## src/rtl/fwd_source_tracker.sv

```systemverilog
// fwd_source_tracker
//   Producer side of the decode-stage forwarding interface. Holds one entry
//   (valid, writes-GPR, destination, ready, data) per post-decode stage and
//   shifts them one stage per clock. Entry 0 is the youngest. Answers decode's
//   three source queries with per-stage match-and-ready flags, the stored
//   values and a hazard stall. The oldest entry retires into the GPR write port.
//
// Ports
//   clk, rstn        clock, asynchronous active-low reset
//   ins_valid/wr/dst instruction accepted by decode this cycle
//   q_d, q_s, q_t    source indices of the instruction currently in decode
//   res_we, res_val  per-stage result strobe and value
//   flush            kill all but the FLUSH_KEEP oldest entries, and the new one
//   fwd_sig_from[i]  {d,s,t} flags: stage i matches that source and is ready
//   fwd_val_from[i]  data held in stage i (valid or not)
//   stall_req        youngest match for some source is not ready yet
//   gpr_we/wa/wd     registered retire write, one-cycle strobe
//   err              sticky: a tracked entry retired without a result

// One pipeline stage: entry register, result capture and source match.
module fwd_source_tracker_stage #(
    parameter int IDX_W   = 5,
    parameter int DATA_W  = 32,
    parameter int RIP_IDX = 16
) (
    input  logic              clk,
    input  logic              rstn,
    input  logic              in_v,
    input  logic              in_wr,
    input  logic [IDX_W-1:0]  in_dst,
    input  logic              in_rdy,
    input  logic [DATA_W-1:0] in_data,
    input  logic              res_we,
    input  logic [DATA_W-1:0] res_val,
    input  logic              kill,
    input  logic [IDX_W-1:0]  q_d,
    input  logic [IDX_W-1:0]  q_s,
    input  logic [IDX_W-1:0]  q_t,
    output logic              rdy,
    output logic [DATA_W-1:0] data,
    output logic [2:0]        hit,
    output logic              nx_v,
    output logic              nx_wr,
    output logic [IDX_W-1:0]  nx_dst,
    output logic              nx_rdy,
    output logic [DATA_W-1:0] nx_data
);
    logic             v;
    logic             wr;
    logic [IDX_W-1:0] dst;
    logic             cap;
    logic             trk;

    always_ff @(posedge clk or negedge rstn) begin
        if (!rstn) begin
            v    <= 1'b0;
            wr   <= 1'b0;
            dst  <= '0;
            rdy  <= 1'b0;
            data <= '0;
        end else begin
            v    <= in_v;
            wr   <= in_wr;
            dst  <= in_dst;
            rdy  <= in_rdy;
            data <= in_data;
        end
    end

    // A result only lands on a live entry; a repeat strobe just overwrites.
    assign cap     = res_we & v;
    assign nx_v    = v & ~kill;
    assign nx_wr   = wr;
    assign nx_dst  = dst;
    assign nx_rdy  = rdy | cap;
    assign nx_data = cap ? res_val : data;

    // RIP is a pseudo-register: it never forwards and never retires.
    assign trk = v & wr & (dst != IDX_W'(RIP_IDX));
    assign hit = {trk & (dst == q_d), trk & (dst == q_s), trk & (dst == q_t)};
endmodule

module fwd_source_tracker #(
    parameter int POST_DEC_LD = 3,
    parameter int IDX_W       = 5,
    parameter int DATA_W      = 32,
    parameter int RIP_IDX     = 16,
    parameter int FLUSH_KEEP  = 1
) (
    input  logic                               clk,
    input  logic                               rstn,
    input  logic                               ins_valid,
    input  logic                               ins_wr,
    input  logic [IDX_W-1:0]                   ins_dst,
    input  logic [IDX_W-1:0]                   q_d,
    input  logic [IDX_W-1:0]                   q_s,
    input  logic [IDX_W-1:0]                   q_t,
    input  logic [POST_DEC_LD-1:0]             res_we,
    input  logic [POST_DEC_LD-1:0][DATA_W-1:0] res_val,
    input  logic                               flush,
    output logic [POST_DEC_LD-1:0][2:0]        fwd_sig_from,
    output logic [POST_DEC_LD-1:0][DATA_W-1:0] fwd_val_from,
    output logic                               stall_req,
    output logic                               gpr_we,
    output logic [IDX_W-1:0]                   gpr_wa,
    output logic [DATA_W-1:0]                  gpr_wd,
    output logic                               err
);
    localparam int L = POST_DEC_LD - 1;

    logic [L:0]             rdy, nx_v, nx_wr, nx_rdy, kill;
    logic [L:0][IDX_W-1:0]  nx_dst;
    logic [L:0][DATA_W-1:0] data, nx_data;
    logic [L:0][2:0]        hit;
    logic                   accept;
    logic [2:0]             found, young_rdy;
    logic                   ret_trk;

    // A stalled or flushed decode inserts a bubble.
    assign accept = ins_valid & ~stall_req & ~flush;

    for (genvar i = 0; i <= L; i++) begin : g_stage
        logic              in_v, in_wr, in_rdy;
        logic [IDX_W-1:0]  in_dst;
        logic [DATA_W-1:0] in_data;

        if (i == 0) begin : g_head
            assign in_v    = accept;
            assign in_wr   = ins_wr;
            assign in_dst  = ins_dst;
            assign in_rdy  = 1'b0;
            assign in_data = '0;
        end else begin : g_body
            assign in_v    = nx_v[i-1];
            assign in_wr   = nx_wr[i-1];
            assign in_dst  = nx_dst[i-1];
            assign in_rdy  = nx_rdy[i-1];
            assign in_data = nx_data[i-1];
        end

        if (i <= L - FLUSH_KEEP) begin : g_kill
            assign kill[i] = flush;
        end else begin : g_keep
            assign kill[i] = 1'b0;
        end

        fwd_source_tracker_stage #(
            .IDX_W  (IDX_W),
            .DATA_W (DATA_W),
            .RIP_IDX(RIP_IDX)
        ) u_stage (
            .clk    (clk),
            .rstn   (rstn),
            .in_v   (in_v),
            .in_wr  (in_wr),
            .in_dst (in_dst),
            .in_rdy (in_rdy),
            .in_data(in_data),
            .res_we (res_we[i]),
            .res_val(res_val[i]),
            .kill   (kill[i]),
            .q_d    (q_d),
            .q_s    (q_s),
            .q_t    (q_t),
            .rdy    (rdy[i]),
            .data   (data[i]),
            .hit    (hit[i]),
            .nx_v   (nx_v[i]),
            .nx_wr  (nx_wr[i]),
            .nx_dst (nx_dst[i]),
            .nx_rdy (nx_rdy[i]),
            .nx_data(nx_data[i])
        );

        assign fwd_sig_from[i] = hit[i] & {3{rdy[i]}};
        assign fwd_val_from[i] = data[i];
    end

    // Only the youngest match per source matters: decode takes it, so an
    // older not-ready match behind a ready younger one is harmless.
    always_comb begin
        found     = '0;
        young_rdy = '0;
        for (int i = L; i >= 0; i--) begin
            for (int x = 0; x < 3; x++) begin
                if (hit[i][x]) begin
                    found[x]     = 1'b1;
                    young_rdy[x] = rdy[i];
                end
            end
        end
        stall_req = |(found & ~young_rdy);
    end

    // Retire looks at the oldest entry after this cycle's capture and flush.
    assign ret_trk = nx_v[L] & nx_wr[L] & (nx_dst[L] != IDX_W'(RIP_IDX));

    always_ff @(posedge clk or negedge rstn) begin
        if (!rstn) begin
            gpr_we <= 1'b0;
            gpr_wa <= '0;
            gpr_wd <= '0;
            err    <= 1'b0;
        end else begin
            gpr_we <= ret_trk & nx_rdy[L];
            if (ret_trk & nx_rdy[L]) begin
                gpr_wa <= nx_dst[L];
                gpr_wd <= nx_data[L];
            end
            if (ret_trk & ~nx_rdy[L])
                err <= 1'b1;
        end
    end
endmodule

```

## config.mk

```make
export PLATFORM = ihp-sg13g2
export DESIGN_NAME = fwd_source_tracker
export DESIGN_NICKNAME = d
export VERILOG_FILES = /design/src/rtl/fwd_source_tracker.sv
export SDC_FILE = /design/constraint.sdc
export NUM_CORES = 1
export LEC_CHECK = 0
export ABC_AREA = 1
export BUFFER_PORTS_ARGS = -buffer_cell sg13g2_buf_2
export CAP_MARGIN = 5
export CORE_AREA = 20 20 216 219
export DETAILED_ROUTE_END_ITERATION = 7
export DIE_AREA = 0 0 236 239
export SYNTH_ARGS = -nofsm -noshare
export SYNTH_HDL_FRONTEND = slang
export SYNTH_SLANG_ARGS = --single-unit
```

## constraint.sdc

```tcl
create_clock -name clk -period 1.2 [get_ports clk]
set_clock_uncertainty 0.15 [all_clocks]
set_input_delay 0.18 -clock clk [delete_from_list [all_inputs] [get_ports clk]]
set_output_delay 0.18 -clock clk [all_outputs]
set_load 0.005 [all_outputs]
```

---- Yosys cells after proc, flatten, opt, wreduce, memory -nomap -nowiden ----
Cells that the tools add are included.
storage, ports and cells
  ROM bits ................................ 0
  word-level logic and storage cells ...... 84
  input bits .............................. 124
  bits in latches ......................... 0
  bits in registers ....................... 126
  memories kept ........................... 0
  memory bits (writable) .................. 0
  output and inout bits ................... 145
cells by class
  equality and inequality tests ........... 12
  magnitude comparators ................... 0
  bitwise gates (word level) .............. 33
  multiply operators ...................... 0
  reduce and logical (&&, ||, !) cells .... 1
  shift-type cells ........................ 0
  divide/modulo/power cells ............... 0
  add/sub/neg operators ................... 0
  mux-type cells .......................... 21
operator list
  kind                count
  $mux 32             3
  $eq 5x5->1          9
  $and 1x1->1         24
  $mux 1              18
  $ne 5x5->1 const B  3
  $and 3x3->3         3
  $not 1->1           3
  $not 3->3           1
  $reduce_or 3->1     1
  $or 1x1->1          2

---- Longest topological paths before layout ----
  depth in word-level cells ............... 12
  gate-level depth with buffers ........... 10

---- By module ----
From an unflattened synthesis, not the netlist that was laid out.
second synthesis, totals
  cells, all modules ...................... 539
  area total of the unflattened synthesis .. 12601.0 sq um
by module, submodules not included
  module                    area each (sq um)  sequential area each (sq um)  instances  cells each
  fwd_source_tracker_stage  2993.8             1959.6                        3          110
  fwd_source_tracker        3619.7             1910.6                        1          209

---- Worst setup path after synthesis ----
Ideal clock, no wire load.
  path type ............................... register to output
  start point ............................. register g_stage[2].u_stage.dst[1]
  end point ............................... output stall_req
  data required time ...................... 0.870 ns
  path slack .............................. 0.009 ns
  arrival time ............................ 0.861 ns
  cell stages (with the launch flop) ...... 9
  cell sequence ........................... dfrbpq_1 xnor2_1 nand3_1 nor3_1 nand2_2 nand2_2 nor2b_2 nor2b_2 or2_1
on the way
  word-level cells in the longest chain between the ends .. 9
RTL lines
  element                 RTL line  RTL
  start, declared         50        logic [IDX_W-1:0] dst;
  start signal, assigned  64        dst <= in_dst;
  $ne 5x5->1              79        assign trk = v & wr & (dst != IDX_W'(RIP_IDX));
  $and 1x1->1             79
  $and 1x1->1             80        assign hit = {trk & (dst == q_d), trk & (dst == q_s), trk & (dst == q_t)};
  $mux 1 (3 in a row)     186       if (hit[i][x]) begin
  $not 3->3               192       stall_req = |(found & ~young_rdy);
  $and 3x3->3 *           192
  $reduce_or 3->1 *       192
  end, declared           103       output logic stall_req,
Every way passes the cells marked *; elsewhere a longest branch is shown, timed or not.

---- Worst setup path in the final report ----
  start point ............................. register g_stage[1].u_stage.dst[1]
  end point ............................... output stall_req
on the way
  word-level cells in the longest chain between the ends .. 8
RTL lines
  element                 RTL line
  start, declared         50
  start signal, assigned  64
  $ne 5x5->1              79
  $and 1x1->1             79
  $and 1x1->1             80
  $mux 1 (2 in a row)     186
  $not 3->3               192
  $and 3x3->3 *           192
  $reduce_or 3->1 *       192
Marked as above.

==> summary.md <==
| Metric | Value |
|---|---|
| Internal power | `10,390 uW` |
| Later-pin clock latency in the skew report | `0.36 ns` |
| Status | `finished, violations left` |
| Synth cell count leaders | `dfrbpq_1 (126), o21ai_1 (68), nand2_1 (57)` |
| Hold Path Class | `input pin to flop` |
| Seq pwr share | `0.480` |
| TritonCTS clock tree | `built` |
| Syn Area/Cell | `19.62 um2` |
| Final Hold Violating Endpoints | `3` |
| Switching pwr | `2040 uW` |
| Layout cell share with drive strength beyond 1 | `0.3471` |
| DR vias | `between 5,000 and 6,000` |
| Post-synthesis sequential area ratio | `0.6037` |
| Crit path top cell by count | `nand3_1` |
| Metal4 wire len | `1.005 mm` |
| Failing checks | `negative hold slack, max-fanout violations, negative setup slack` |
| Highest clock rate | `591.3 MHz` |
| Fillers | `2,207` |
| Ports | `269` |
| Post-Syn Instances | `521` |
| Worst path slowest cell | `dfrbpq_2` |
| Mapped Area | `10,220 um2` |
| Least-Margin Pin Slew | `0.2185 ns` |
| Area grow syn2layout | `59.47%` |
| Post-route minimum period | `1.691 ns` |
| Max Cap Viol | `0` |
| Initial antenna violation count | `0` |
| Arrival time at the worst endpoint | `1.36 ns` |
| DR vias/cell | `~5.2` |
| Total Power | `12,430 uW` |
| Clock power frac | `0.446` |
| Count of cell types in the netlist | `29` |
| Most frequent cell after synthesis | `dfrbpq_1` |
| Leakage power | `1.494 uW` |
| VDD IR-drop max | `between 10 and 15 mV` |
| Num CTS Buffers | `49` |
| Hold Crit Start | `res_we[0]` |
| Gpl congestion | `0.5603` |
| Port Buffer Count | `233` |
| Placement Cell Area | `12,970 um2` |
| # DRC | `0` |
| DR WL Metal3 | `12.09 mm` |
| Die area | `approximately 56,000 um2` |
| Metal2 wire length | `~18 mm` |
| Flops & latches, synth | `126` |
| Switch share | `0.1641` |
| Longest Clk Path Bufs | `3` |
| Slew headroom | `0.9129` |
| First-pass DRT Iterations | `4` |
| HPWL after detailed placement | `approximately 24 mm` |
| Worst Reg-to-Reg Cells | `11` |
| First-pass GRT wire length | `43.68 mm` |
| Top cells by area, synth | `dfrbpq_1 (60%), o21ai_1 (6.0%), mux2_1 (5.9%), nand2_1 (4.0%), xnor2_1 (3.8%)` |
| Fin area | `16,300 um2` |
| Multi-input gate area | `3400 um2` |
| Iteration-0 DRC Markers | `224` |
| CP delay by family, top | `simple AND/OR/NAND/NOR gates` |
| Kind of critical path | `flop to output pin` |
| Routed WL | `30.75 mm` |
| Largest net degree at the start of global routing | `17` |
| # diodes | `0` |
| Synth warn | `1` |
| RSZ-0062 raised after global routing | `yes` |
| Storage element area | `between 6000 and 7000 um2` |
| Clock-pin slew on the worst setup and hold paths | `0.03 ns` |
| Cells on Worst Hold Path | `4` |
| Max incr delay on CP | `0.21 ns` |
| Flop2flop setup slack | `-0.14 ns` |
| Dominant cell type by area after synthesis | `dfrbpq_1` |
| Crit end category | `output pin` |
| Critical-path maximum fanout | `3` |
| Die W | `236 um` |
| Count of pins over their slew limit | `0` |
| CTS Sinks | `126` |
| Residual overflow from global routing | `0` |
| Crit path buffers/inverters | `3` |
| Initial Utilization | `0.2708` |
| Site row count | `51` |
| # nets final | `1,118` |
| Chip height | `239 um` |
| Critical-path cell list | `buf_8 > xor2_1 > nor2_2 > nand3_1 > buf_1 > nand3_1 > nand2_1 > nand2_2 > or2_1 > buf_2` |
| Tot GR Track Use | `0.07051` |
| Core outline area | `roughly 38,000 um2` |
| Final setup viols | `45` |
| Synth top area share | `0.6037` |
| Critical path startpoint category | `flop` |
| CTS Root Cell | `buf_8` |
| Routed WL per cell | `30.94 um` |
| Req. time, crit path | `0.87 ns` |
| Period Utilization, post-route | `1.409` |
| R2r endpoint | `gpr_wd[31]` |
| Well Taps | `0` |
| Post-synth top flop | `dfrbpq_1` |
| Max-fanout violation count | `1` |
| Final Hold Slack | `-0.004531 ns` |
| Reg2reg start | `g_stage[2].u_stage.nx_dst[4]` |
| Antenna Nets Post-Route | `0` |
| Vias in the first global route | `~5,500` |
| Top sig layer | `Metal4` |
| Setup ws final | `-0.4911 ns` |
| Hold Crit Endpoint | `g_stage[1].u_stage.data[29]` |
| Htree depth | `5` |
| Final setup TNS | `-6.459 ns` |
| Pwr/cell area | `762.6 nW/um2` |
| Combinational power share | `0.075` |
kinds of logic (layout without fill, tap and decap cells):
| kind of cell | count (synthesis) | after routing | synth area share |
|---|---|---|---|
| simple gates | 176 | 176 | 0.1473 |
| flops | 126 | 126 | 0.6037 |
| buf+inv | 73 | 512 | 0.06744 |
| compound gates | 71 | 71 | 0.06353 |
| xor+xnor | 40 | 40 | 0.05679 |
| mux | 34 | 34 | 0.06051 |
| other cells | 1 | 35 | 0.0007098 |
layout make-up:
type | count | area share
inverter | 14 | 0.005564
sequential | 126 | 0.3796
clock inverter | 2 | 0.0006677
tie | 35 | 0.01558
timing repair buffer | 447 | 0.2978
multi-input combinational | 321 | 0.2085
clock buffer | 49 | 0.09225
worst max-delay path by stage:
stage                      endpoint                          from  slack [ns]  depth (start not counted)
after floorplan           stall_req  g_stage[2].u_stage.nx_dst[1]       0.009                          8
after CTS                 stall_req  g_stage[1].u_stage.nx_dst[1]       -0.47                         10
after detailed placement  stall_req  g_stage[2].u_stage.nx_dst[2]       -0.15                          8
after global placement    stall_req  g_stage[1].u_stage.nx_dst[1]       -0.15                         10
after global routing      stall_req  g_stage[2].u_stage.nx_dst[4]       -0.57                          8
final                     stall_req  g_stage[1].u_stage.nx_dst[1]       -0.49                         10
timing repair:
action / in CTS / in global routing
endpoints found under the hold margin: 106 / 0
pin swaps: 3 / 11
cloned: 0 / 0
hold buffers: 105 / 0
setup endpoints to repair: 45 / 46
setup buffers: 1 / 3
gates resized for setup: 14 / 7
worst register-to-register path, stage by stage, from the launching register on:
cell,delay (ns)
dfrbpq_1,0.26
inv_2,0.06
nor2_2,0.05
nand3_1,0.09
nand2_2,0.09
buf_1,0.09
inv_1,0.04
nand2_2,0.05
buf_4,0.13
buf_4,0.11
nand2_1,0.05
o21ai_1,0.05
placed cells by master, fill, tap and decap left out:
cell type	synthesis	final
and2_1	3	3
a21oi_1	2	1
nor2_1	13	10
a21oi_2	1	2
dfrbpq_2	0	9
dlygate4sd3_1	0	105
xnor2_1	27	27
buf_2	4	246
nor2_2	2	5
buf_8	10	42
inv_1	12	14
buf_16	0	16
nor2b_2	2	2
inv_8	1	1
mux2_2	1	1
nor3_2	2	5
or2_1	1	1
nand3_1	13	13
dfrbpq_1	126	117
inv_2	1	1
nand2_2	4	6
nand2_1	57	55
o21ai_1	68	68
buf_1	45	78
mux2_1	33	33
nand4_1	1	1
nor4_1	1	1
xor2_1	13	13
nor2b_1	33	33
tielo	1	35
buf_4	0	9
nor3_1	4	1
nand2b_1	40	40
flip-flops by register name, summed over array words and instances (netlist names):
signal,count
gpr_wa,5
g_stage.u_stage.v,3
g_stage.u_stage.nx_wr,3
err,1
gpr_we,1
g_stage.u_stage.nx_dst,15
g_stage.u_stage.rdy,2
gpr_wd,32
g_stage.u_stage.data,64
power groups by stage:
stage / logic (uW) / registers [uW] / clock network, uW
after floorplan: 282 / 5980 / 0
after global placement: 687 / 6000 / 0
after detailed placement: 692 / 6000 / 0
after CTS: 918 / 5960 / 5610
after global routing: 1010 / 5980 / 5820
final: 929 / 5970 / 5540
metal layers:
| layer | track usage | vias up |
|---|---|---|
| Metal5 | 0 | - |
| Metal4 | 0.001902 | 0 |
| Metal3 | 0.1015 | 95 |
| Metal2 | 0.1873 | 2377 |
| Metal1 | - | 2681 |
through the flow:
| step | cells | utilization | hold slack (ns) | setup slack (ns) |
|---|---|---|---|---|
| after detailed placement | 835 | 0.3436 | 0.05715 | -0.1547 |
| after CTS | 991 | 0.4307 | 0.004108 | -0.4721 |
| after floorplan | 555 | - | 0.04302 | 0.009422 |
| final | 994 | 0.4319 | -0.004531 | -0.4911 |
| after global placement | 835 | 0.3436 | 0.04793 | -0.1526 |
| after global routing | 994 | 0.4319 | 0.01502 | -0.5740 |
Note: power is estimated with default switching activity, not from simulation.
